**config.mk**
```make
export PLATFORM = asap7
export DESIGN_NAME = axi_mm_cache_top
export DESIGN_NICKNAME = d
export VERILOG_FILES = /design/src/rtl/axi_mm_cache_top.sv
export SDC_FILE = /design/constraint.sdc
export NUM_CORES = 2
export LEC_CHECK = 0
export BUFFER_PORTS_ARGS = -buffer_cell BUFx2_ASAP7_75t_R
export CAP_MARGIN = 10
export CORE_ASPECT_RATIO = 0.8
export CORE_MARGIN = 3
export CORE_UTILIZATION = 46
export CORNER = TC
export DETAILED_ROUTE_END_ITERATION = 10
export PLACE_DENSITY = 0.65
export SYNTH_ARGS = -nofsm -noshare
export SYNTH_HDL_FRONTEND = slang
export SYNTH_SLANG_ARGS = --single-unit
```
**constraint.sdc**
```tcl
# times in ps, capacitances in fF
create_clock -name clk -period 620 [get_ports clk]
set_clock_uncertainty 10 [all_clocks]
set_input_delay 31 -clock clk [delete_from_list [all_inputs] [get_ports clk]]
set_output_delay 31 -clock clk [all_outputs]
set_load 2 [all_outputs]
```
**src/rtl/axi_mm_cache_top.sv**
```systemverilog
// Direct-mapped write-back/write-allocate cache: CPU load/store port to a single-beat AXI4 master.
// Define AXI_CACHE_STATS_EN to add the hit_count/miss_count outputs.
module axi_mm_cache_top #(
  parameter int AXI_ADDR_WIDTH = 32,
  parameter int AXI_DATA_WIDTH = 64,
  parameter int AXI_ID_WIDTH   = 4,
  parameter int NUM_LINES      = 32,
  parameter int AXI_ID_VAL     = 0
) (
  input  logic                      clk,
  input  logic                      rst,
  input  logic                      cpu_req_valid,
  output logic                      cpu_req_ready,
  input  logic                      cpu_req_we,
  input  logic [AXI_ADDR_WIDTH-1:0] cpu_req_addr,
  input  logic [AXI_DATA_WIDTH-1:0] cpu_req_wdata,
  input  logic [7:0]                cpu_req_wstrb,
  output logic                      cpu_resp_valid,
  output logic [AXI_DATA_WIDTH-1:0] cpu_resp_rdata,
  output logic                      cpu_resp_err,
`ifdef AXI_CACHE_STATS_EN
  output logic [31:0]               hit_count,
  output logic [31:0]               miss_count,
`endif
  output logic [AXI_ADDR_WIDTH-1:0] M_AXI_AWADDR,
  output logic                      M_AXI_AWVALID,
  output logic [AXI_ID_WIDTH-1:0]   M_AXI_AWID,
  output logic [1:0]                M_AXI_AWBURST,
  output logic [2:0]                M_AXI_AWSIZE,
  output logic [7:0]                M_AXI_AWLEN,
  input  logic                      M_AXI_AWREADY,
  output logic [AXI_DATA_WIDTH-1:0] M_AXI_WDATA,
  output logic [7:0]                M_AXI_WSTRB,
  output logic                      M_AXI_WVALID,
  output logic                      M_AXI_WLAST,
  input  logic                      M_AXI_WREADY,
  input  logic [1:0]                M_AXI_BRESP,
  input  logic                      M_AXI_BVALID,
  input  logic [AXI_ID_WIDTH-1:0]   M_AXI_BID,
  output logic                      M_AXI_BREADY,
  output logic [AXI_ADDR_WIDTH-1:0] M_AXI_ARADDR,
  output logic                      M_AXI_ARVALID,
  output logic [AXI_ID_WIDTH-1:0]   M_AXI_ARID,
  output logic [1:0]                M_AXI_ARBURST,
  output logic [2:0]                M_AXI_ARSIZE,
  output logic [7:0]                M_AXI_ARLEN,
  input  logic                      M_AXI_ARREADY,
  input  logic [AXI_DATA_WIDTH-1:0] M_AXI_RDATA,
  input  logic [1:0]                M_AXI_RRESP,
  input  logic                      M_AXI_RVALID,
  input  logic [AXI_ID_WIDTH-1:0]   M_AXI_RID,
  input  logic                      M_AXI_RLAST,
  output logic                      M_AXI_RREADY
);

  localparam int IDX_W  = $clog2(NUM_LINES);
  localparam int LINE_W = AXI_ADDR_WIDTH - 3;
  localparam int TAG_W  = LINE_W - IDX_W;

  typedef enum logic [2:0] {IDLE, COMPARE, WB_REQ, WB_RESP, RF_REQ, RF_DATA} state_e;

  state_e                    state_q, state_d;
  logic [NUM_LINES-1:0]      valid_q, dirty_q;
  logic [TAG_W-1:0]          tag_q  [NUM_LINES];
  logic [AXI_DATA_WIDTH-1:0] data_q [NUM_LINES];
  logic [LINE_W-1:0]         reqLine_q;
  logic                      reqWe_q;
  logic [AXI_DATA_WIDTH-1:0] reqWdata_q;
  logic [7:0]                reqWstrb_q;
  logic                      err_q, respValid_q, awDone_q, wDone_q;
  logic [AXI_DATA_WIDTH-1:0] respRdata_q;

  logic [IDX_W-1:0]          reqIdx;
  logic [TAG_W-1:0]          reqTag;
  logic                      hit;
  logic [AXI_DATA_WIDTH-1:0] merged;
  logic                      unusedInputs;

  assign reqIdx = reqLine_q[IDX_W-1:0];
  assign reqTag = reqLine_q[LINE_W-1:IDX_W];
  assign hit    = valid_q[reqIdx] && (tag_q[reqIdx] == reqTag);
  assign unusedInputs = ^{cpu_req_addr[2:0], M_AXI_BID, M_AXI_RID, M_AXI_RLAST};

  always_comb begin
    merged = data_q[reqIdx];
    for (int b = 0; b < 8; b++) begin
      if (reqWstrb_q[b]) merged[8*b +: 8] = reqWdata_q[8*b +: 8];
    end
  end

  assign cpu_resp_valid = respValid_q;
  assign cpu_resp_rdata = respRdata_q;
  assign cpu_resp_err   = err_q;

  assign M_AXI_AWADDR  = {tag_q[reqIdx], reqIdx, 3'b000};
  assign M_AXI_AWID    = AXI_ID_WIDTH'(AXI_ID_VAL);
  assign M_AXI_AWBURST = 2'b01;
  assign M_AXI_AWSIZE  = 3'd3;
  assign M_AXI_AWLEN   = 8'd0;
  assign M_AXI_WDATA   = data_q[reqIdx];
  assign M_AXI_WSTRB   = 8'hFF;
  assign M_AXI_WLAST   = 1'b1;
  assign M_AXI_ARADDR  = {reqLine_q, 3'b000};
  assign M_AXI_ARID    = AXI_ID_WIDTH'(AXI_ID_VAL);
  assign M_AXI_ARBURST = 2'b01;
  assign M_AXI_ARSIZE  = 3'd3;
  assign M_AXI_ARLEN   = 8'd0;

  always_comb begin
    state_d       = state_q;
    cpu_req_ready = 1'b0;
    M_AXI_AWVALID = 1'b0;
    M_AXI_WVALID  = 1'b0;
    M_AXI_BREADY  = 1'b0;
    M_AXI_ARVALID = 1'b0;
    M_AXI_RREADY  = 1'b0;
    case (state_q)
      IDLE: begin
        cpu_req_ready = 1'b1;
        if (cpu_req_valid) state_d = COMPARE;
      end
      COMPARE: begin
        if (hit)                                   state_d = IDLE;
        else if (valid_q[reqIdx] && dirty_q[reqIdx]) state_d = WB_REQ;
        else                                       state_d = RF_REQ;
      end
      WB_REQ: begin
        // Address and data channels retire independently; leave once both have handshaken.
        M_AXI_AWVALID = !awDone_q;
        M_AXI_WVALID  = !wDone_q;
        if ((awDone_q || M_AXI_AWREADY) && (wDone_q || M_AXI_WREADY)) state_d = WB_RESP;
      end
      WB_RESP: begin
        M_AXI_BREADY = 1'b1;
        if (M_AXI_BVALID) state_d = RF_REQ;
      end
      RF_REQ: begin
        M_AXI_ARVALID = 1'b1;
        if (M_AXI_ARREADY) state_d = RF_DATA;
      end
      RF_DATA: begin
        M_AXI_RREADY = 1'b1;
        if (M_AXI_RVALID) state_d = (M_AXI_RRESP == 2'b00) ? COMPARE : IDLE;
      end
      default: state_d = IDLE;
    endcase
  end

  always_ff @(posedge clk) begin
    if (rst) begin
      state_q     <= IDLE;
      valid_q     <= '0;
      dirty_q     <= '0;
      err_q       <= 1'b0;
      respValid_q <= 1'b0;
      awDone_q    <= 1'b0;
      wDone_q     <= 1'b0;
    end else begin
      state_q     <= state_d;
      respValid_q <= 1'b0;
      case (state_q)
        IDLE: begin
          if (cpu_req_valid) begin
            reqLine_q  <= cpu_req_addr[AXI_ADDR_WIDTH-1:3];
            reqWe_q    <= cpu_req_we;
            reqWdata_q <= cpu_req_wdata;
            reqWstrb_q <= cpu_req_wstrb;
            err_q      <= 1'b0;
          end
        end
        COMPARE: begin
          if (hit) begin
            respValid_q <= 1'b1;
            respRdata_q <= reqWe_q ? merged : data_q[reqIdx];
            if (reqWe_q) begin
              data_q[reqIdx]  <= merged;
              dirty_q[reqIdx] <= 1'b1;
            end
          end
        end
        WB_REQ: begin
          if (state_d == WB_RESP) begin
            awDone_q <= 1'b0;
            wDone_q  <= 1'b0;
          end else begin
            if (M_AXI_AWVALID && M_AXI_AWREADY) awDone_q <= 1'b1;
            if (M_AXI_WVALID && M_AXI_WREADY)   wDone_q  <= 1'b1;
          end
        end
        WB_RESP: begin
          if (M_AXI_BVALID) begin
            if (M_AXI_BRESP != 2'b00) err_q <= 1'b1;
            dirty_q[reqIdx] <= 1'b0;
          end
        end
        RF_DATA: begin
          if (M_AXI_RVALID) begin
            if (M_AXI_RRESP == 2'b00) begin
              valid_q[reqIdx] <= 1'b1;
              dirty_q[reqIdx] <= 1'b0;
              tag_q[reqIdx]   <= reqTag;
              data_q[reqIdx]  <= M_AXI_RDATA;
            end else begin
              respValid_q <= 1'b1;
              respRdata_q <= '0;
              err_q       <= 1'b1;
            end
          end
        end
        default: ;
      endcase
    end
  end

`ifdef AXI_CACHE_STATS_EN
  // Only the first COMPARE of a request counts; the post-refill revisit is not a second lookup.
  logic        fromIdle_q;
  logic [31:0] hitCount_q, missCount_q;

  always_ff @(posedge clk) begin
    if (rst) begin
      fromIdle_q  <= 1'b0;
      hitCount_q  <= '0;
      missCount_q <= '0;
    end else begin
      fromIdle_q <= (state_q == IDLE) && cpu_req_valid;
      if (state_q == COMPARE && fromIdle_q) begin
        if (hit) hitCount_q  <= hitCount_q + 32'd1;
        else     missCount_q <= missCount_q + 32'd1;
      end
    end
  end

  assign hit_count  = hitCount_q;
  assign miss_count = missCount_q;
`endif

endmodule

```
# --- Word level (Yosys, flattened, before mapping) ---
# Memory sizes are Yosys's and may differ from the RTL's. A register that Yosys moved wholly into a read port is not among the register bits.
# Index checks and enable logic that the tools add are counted.
classes:
  magnitude_cmp: 2
  eq_ne: 15
  n_mux: 67
  bitwise: 6
  n_reduce_logical: 25
ops:
  columns: ["op", "count"]
  rows:
  - ["$mux W64", 5]
  - ["$mux W32", 5]
  - ["$pmux W64 S2", 1]
  - ["$pmux W32 S3", 1]
  - ["$mux W8", 8]
  - ["$or A32 B32 Y32", 2]
  - ["$and A32 B32 Y32", 1]
  - ["$mux W1", 32]
  - ["$not A32 Y32", 1]
  - ["$eq A24 B24 Y1", 1]
  - ["$mux W3", 7]
  - ["$pmux W3 S6", 1]
  - ["$ne A2 B2 Y1 const B", 8]
  - ["$reduce_and A6 Y1", 2]
  - ["$bmux W1 S5", 2]
  - ["$mux W5", 2]
  - ["$eq A3 B2 Y1 const B", 3]
  - ["$reduce_bool A2 Y1", 4]
  - ["$eq A3 B3 Y1 const B", 2]
  - ["$logic_and A1 B1 Y1", 6]
  - ["$lt A5 B6 Y1 const B", 1]
  - ["$reduce_and A3 Y1", 2]
  - ["$reduce_bool A3 Y1", 2]
  - ["$demux W1 S5", 1]
  - ["12 further kinds", 15]
word_totals:
  register_bits: 237
  ramBits: 2816
  inputBits: 190
  output_inout_bits: 243
  n_memories: 2
mem_list:
  columns: ["name", "words", "word_bits", "rd", "rd_ports_with_merged_regs", "wr", "line", "text"]
  rows:
  - ["data_q", 32, 64, 1, 1, 1, "65", "logic [AXI_DATA_WIDTH-1:0] data_q [NUM_LINES];"]
  - ["tag_q", 32, 24, 1, 1, 1, "64", "logic [TAG_W-1:0] tag_q [NUM_LINES];"]

# --- Depth between registers and ports, before layout ---
logic_depth:
  ltp_word: 9
  ltp_mapped: 20
  depth_no_buf: 11

# --- Worst setup path after synthesis ---
# OpenSTA, ideal clock, no wires.
synth_timing:
  kind: "register to register"
  from: "reg with a tool-made name"
  to: "mem data_q[23][4]"
  setup_ps: 19.4
  t_arrival_ps: 550.5
  path_slack_ps: 40.1
  stages_incl_launch_ff: 19
  n_path_buf: 7
  cell_sequence: "DFFHQNx1 -> BUFx12f -> INVx5 -> BUFx3 -> BUFx3 -> BUFx3 -> AO21x1 -> AOI211x1 -> OR3x1 -> NAND3x1 -> AND4x1 -> AND4x1 -> AND2x2 -> BUFx3 -> AND5x1 -> BUFx3 -> BUFx2 -> OR3x1 -> OA21x2"
synth_lines:
  columns: ["element", "line"]
  rows:
  - ["end: declaration", "65"]

==> metrics.yaml <==
status:
  status: "finished, violations left"
  violations: "max-slew violations, negative setup slack"
placement:
  place_ws_ps: -65.91
  place_hpwl_microns: 56560
  port_buffers: 371
  dp_cells: 18220
  place.gp.congestion: 0.6628
detailed_routing:
  drcViolationCount: 0
  routed_wl_microns: 87120
  post_drt_wl_per_cell_microns: 4.344
  drtIter0Drc: 4760
  post_drt_via_cell_ratio: 9.462
  first_pass_iters: 8
  antenna_left: 0
  vias: 189800
final_layout:
  drive_gt1_frac: 0.3749
  fin_cells: 20060
  finalNetCount: 19320
  fin_util: 0.5334
  diodes: 0
  area_delta_synth_final_pct: 15.40
  multiInputGateArea_sq_um: 1106
  num-fill-cells: 22880
  seq_area_sq_um: 891.9
job:
  cap_violations: 0
yosys:
  synth_xor_area_frac: 0.0008958
  synth_compound_area_frac: 0.2805
  synth_top_area_cell: "DFFHQNx1"
  synth_commonest_cells: "3058 x DFFHQNx1, 1859 x NAND2x1, 1705 x OA21x2"
  ys_dominant_reg_cell: "DFFHQNx1"
  ys_seq_area_frac: 0.4059
  synth_most_common_cell: "DFFHQNx1"
  yosys-top-cells-area: "DFFHQNx1 41%, OA21x2 7.9%, AOI21x1 7.4%, NAND2x1 7.4%, AND3x1 5.9%"
  syn_area_sq_um: 2197
  synth-adder-area-share: 0
  yosysUniqueCellTypes: 51
  ys_ff_latch: 3058
  avgSynthCellArea_sq_um: 0.1261
  synthSimpleGateAreaFrac: 0.2206
  synth_comb_area_leader: "compound AO/OA/AOI/OAI gates"
  netlist_instances: 17420
  yosys_warnings: 1
  async_reset_ff_frac: 0
  synth.top_cell.area_share: 0.4059
critical_path:
  cp_cell_sequence: "BUFx6f > BUFx6f > BUFx6f > OR2x2 > OA211x2 > AOI211x1 > OR4x1 > AND3x4 > BUFx3 > NOR3x2 > AO211x2 > OR5x1 > BUFx6f > BUFx12f > OR4x1 > BUFx6f > NAND2x2 > BUFx10 > AOI21x1"
  startpoint_type: "flop"
  cpMostUsedCell: "BUFx6f"
  crit_arrival_ps: 840
  crit_type: "reg -> reg"
  cp_slowest_stage_delay_ps: 73
  crit_path_end_kind: "flop"
  path_max_fanout: 28
  cp_data_required_time_ps: 732
  slowest_stage: "DFFHQNx3"
  rrSetupSlack_ps: -108
  reg2reg_depth: 19
power:
  vdd_drop_max_v: 0.004700
  comb_power_share: 0.490
  p_seq_frac: 0.274
  power.leakage_nw: 2806
  clkPwrFrac: 0.236
  power.share.switching: 0.3887
  power_mw: 23.02
  power_density_nw_per_um2: 9080
  p_int_mw: 14.07
  p_sw_mw: 8.949
clock_tree:
  clock_path_buffers: 4
  cts_buffers: 169
  cts_root_buf: "BUFx16f"
  htreeDepth: 4
  clk_latency_ps: 142
  clk_pin_slew_ps: 18
  cts_tree: "done"
  clock-sinks: 3058
global_route:
  grt_pass1_vias: 151000
  track_usage: 0.1720
  overflow: 0
  grt_pass1_wl_microns: 113800
  grt_max_degree: 100
sta:
  rsz0062_at_grt: "yes"
  finalHoldViolCount: 0
  fmax_ghz: 1.374
  max_slew_margin: -0.02771
  setup-violations-final: 2211
  maxSlewViolCount: 19
  fin_crit_ps: 727.9
  worst_slack_ps: -107.9
  tightest_slew_ps: 328.9
  fin_crit_sh: 1.174
  whs_ps: 20.05
min_path:
  whs_path_depth: 7
  hold_path_class: "in -> reg"
die:
  start_util: 0.4622
  die_area_sq_um: 5647
  core_area_sq_um: 4754
  rows: 228
  pin_count: 433
  die-height_microns: 67.81
  die-width_microns: 83.27
-- worst paths after layout --
path	from	end
max	flop	data_q[31][56]
min	M_AXI_RDATA[56]	data_q[0][56]
max reg2reg	flop	data_q[31][56]
min reg2reg	valid_q[0]	valid_q[0]
-- power by group through the flow --
stage	combinational [mW]	sequential [mW]	clock [mW]
3_5_place_dp	9.78	6.49	0
4_1_cts	10.8	6.31	5.39
2_1_floorplan	6.56	6.45	0
3_3_place_gp	9.79	6.49	0
6_report	11.3	6.30	5.44
5_1_grt	11.4	6.30	5.55
-- timing repair --
item / in CTS / in global routing
setup buffers: 116 / 121
cloned: 72 / 50
endpoints found under the setup margin: 2210 / 2212
hold buffers: 1207 / 0
endpoints found under the hold margin: 2218 / 0
pin swaps: 94 / 111
resized for setup: 503 / 328
-- stage by stage --
step,TNS [ps],cell area (sq um)
finish,-180421,2535
global route,-183896,2535
CTS,-101827,2501
detailed placement,-92871,2273
global placement,-86699,2273
floorplan,0,2199
-- cell type report --
type                    count  share of cell area
clock buffers             270             0.03556
clock inverters            25            0.001208
inverters                1271             0.02225
multi-input cells       11250              0.4363
flip-flops and latches   3058              0.3518
well taps                 801            0.009212
tie cells                  49           0.0008453
repair buffers           3336              0.1428
repair inverters            1          0.00004600
-- worst max-delay path: cells and delay by family (launching register included) --
kind,cells,cell delay (ps)
AO/OA/AOI/OAI,4,97
buffers and inverters,8,222
flip-flops,1,73
AND/OR/NAND/NOR,7,251
-- flip-flops by register name (all words and copies together) (netlist names), named ones only --
signal,count
data_q,2048
tag_q,768
cpu_resp_rdata,64
reqWdata_q,64
dirty_q,32
valid_q,32
reqLine_q,29
reqWstrb_q,8
state_q,3
awDone_q,1
cpu_resp_err,1
cpu_resp_valid,1
reqWe_q,1
wDone_q,1
-- kinds of logic after synthesis --
| logic type | after synthesis |
|---|---|
| buffers and inverters | 3119 |
| DFF | 3058 |
| other | 2 |
| xor gates and xnor gates | 12 |
| AOI/OAI and AO/OA | 5751 |
| and+or+nand+nor | 5481 |
-- per-layer routing --
metal | global-route usage | routed length, microns | vias to the layer above
M1 | - | - | 62710
M5 | 0.03229 | 2606 | 177
M3 | 0.3051 | 36350 | 20820
M7 | 0.0007903 | 52 | -
M4 | 0.1238 | 19910 | 1916
M2 | 0.3828 | 27540 | 104100
M6 | 0.007753 | 662 | 12
-- cells in the final DEF (no fill, tap or decap), drive strengths merged, types with 141 or more instances in the layout --
cell type / n
OA211: 974
AOI21: 1400
OA21: 1705
AND2: 586
OR2: 142
OAI21: 143
NOR2: 141
NAND2: 1879
OR3: 1077
INV: 1293
DFFHQN: 3058
AO21: 1296
BUF: 3606
AND3: 1485
Note: power is estimated with default switching activity, not from simulation.
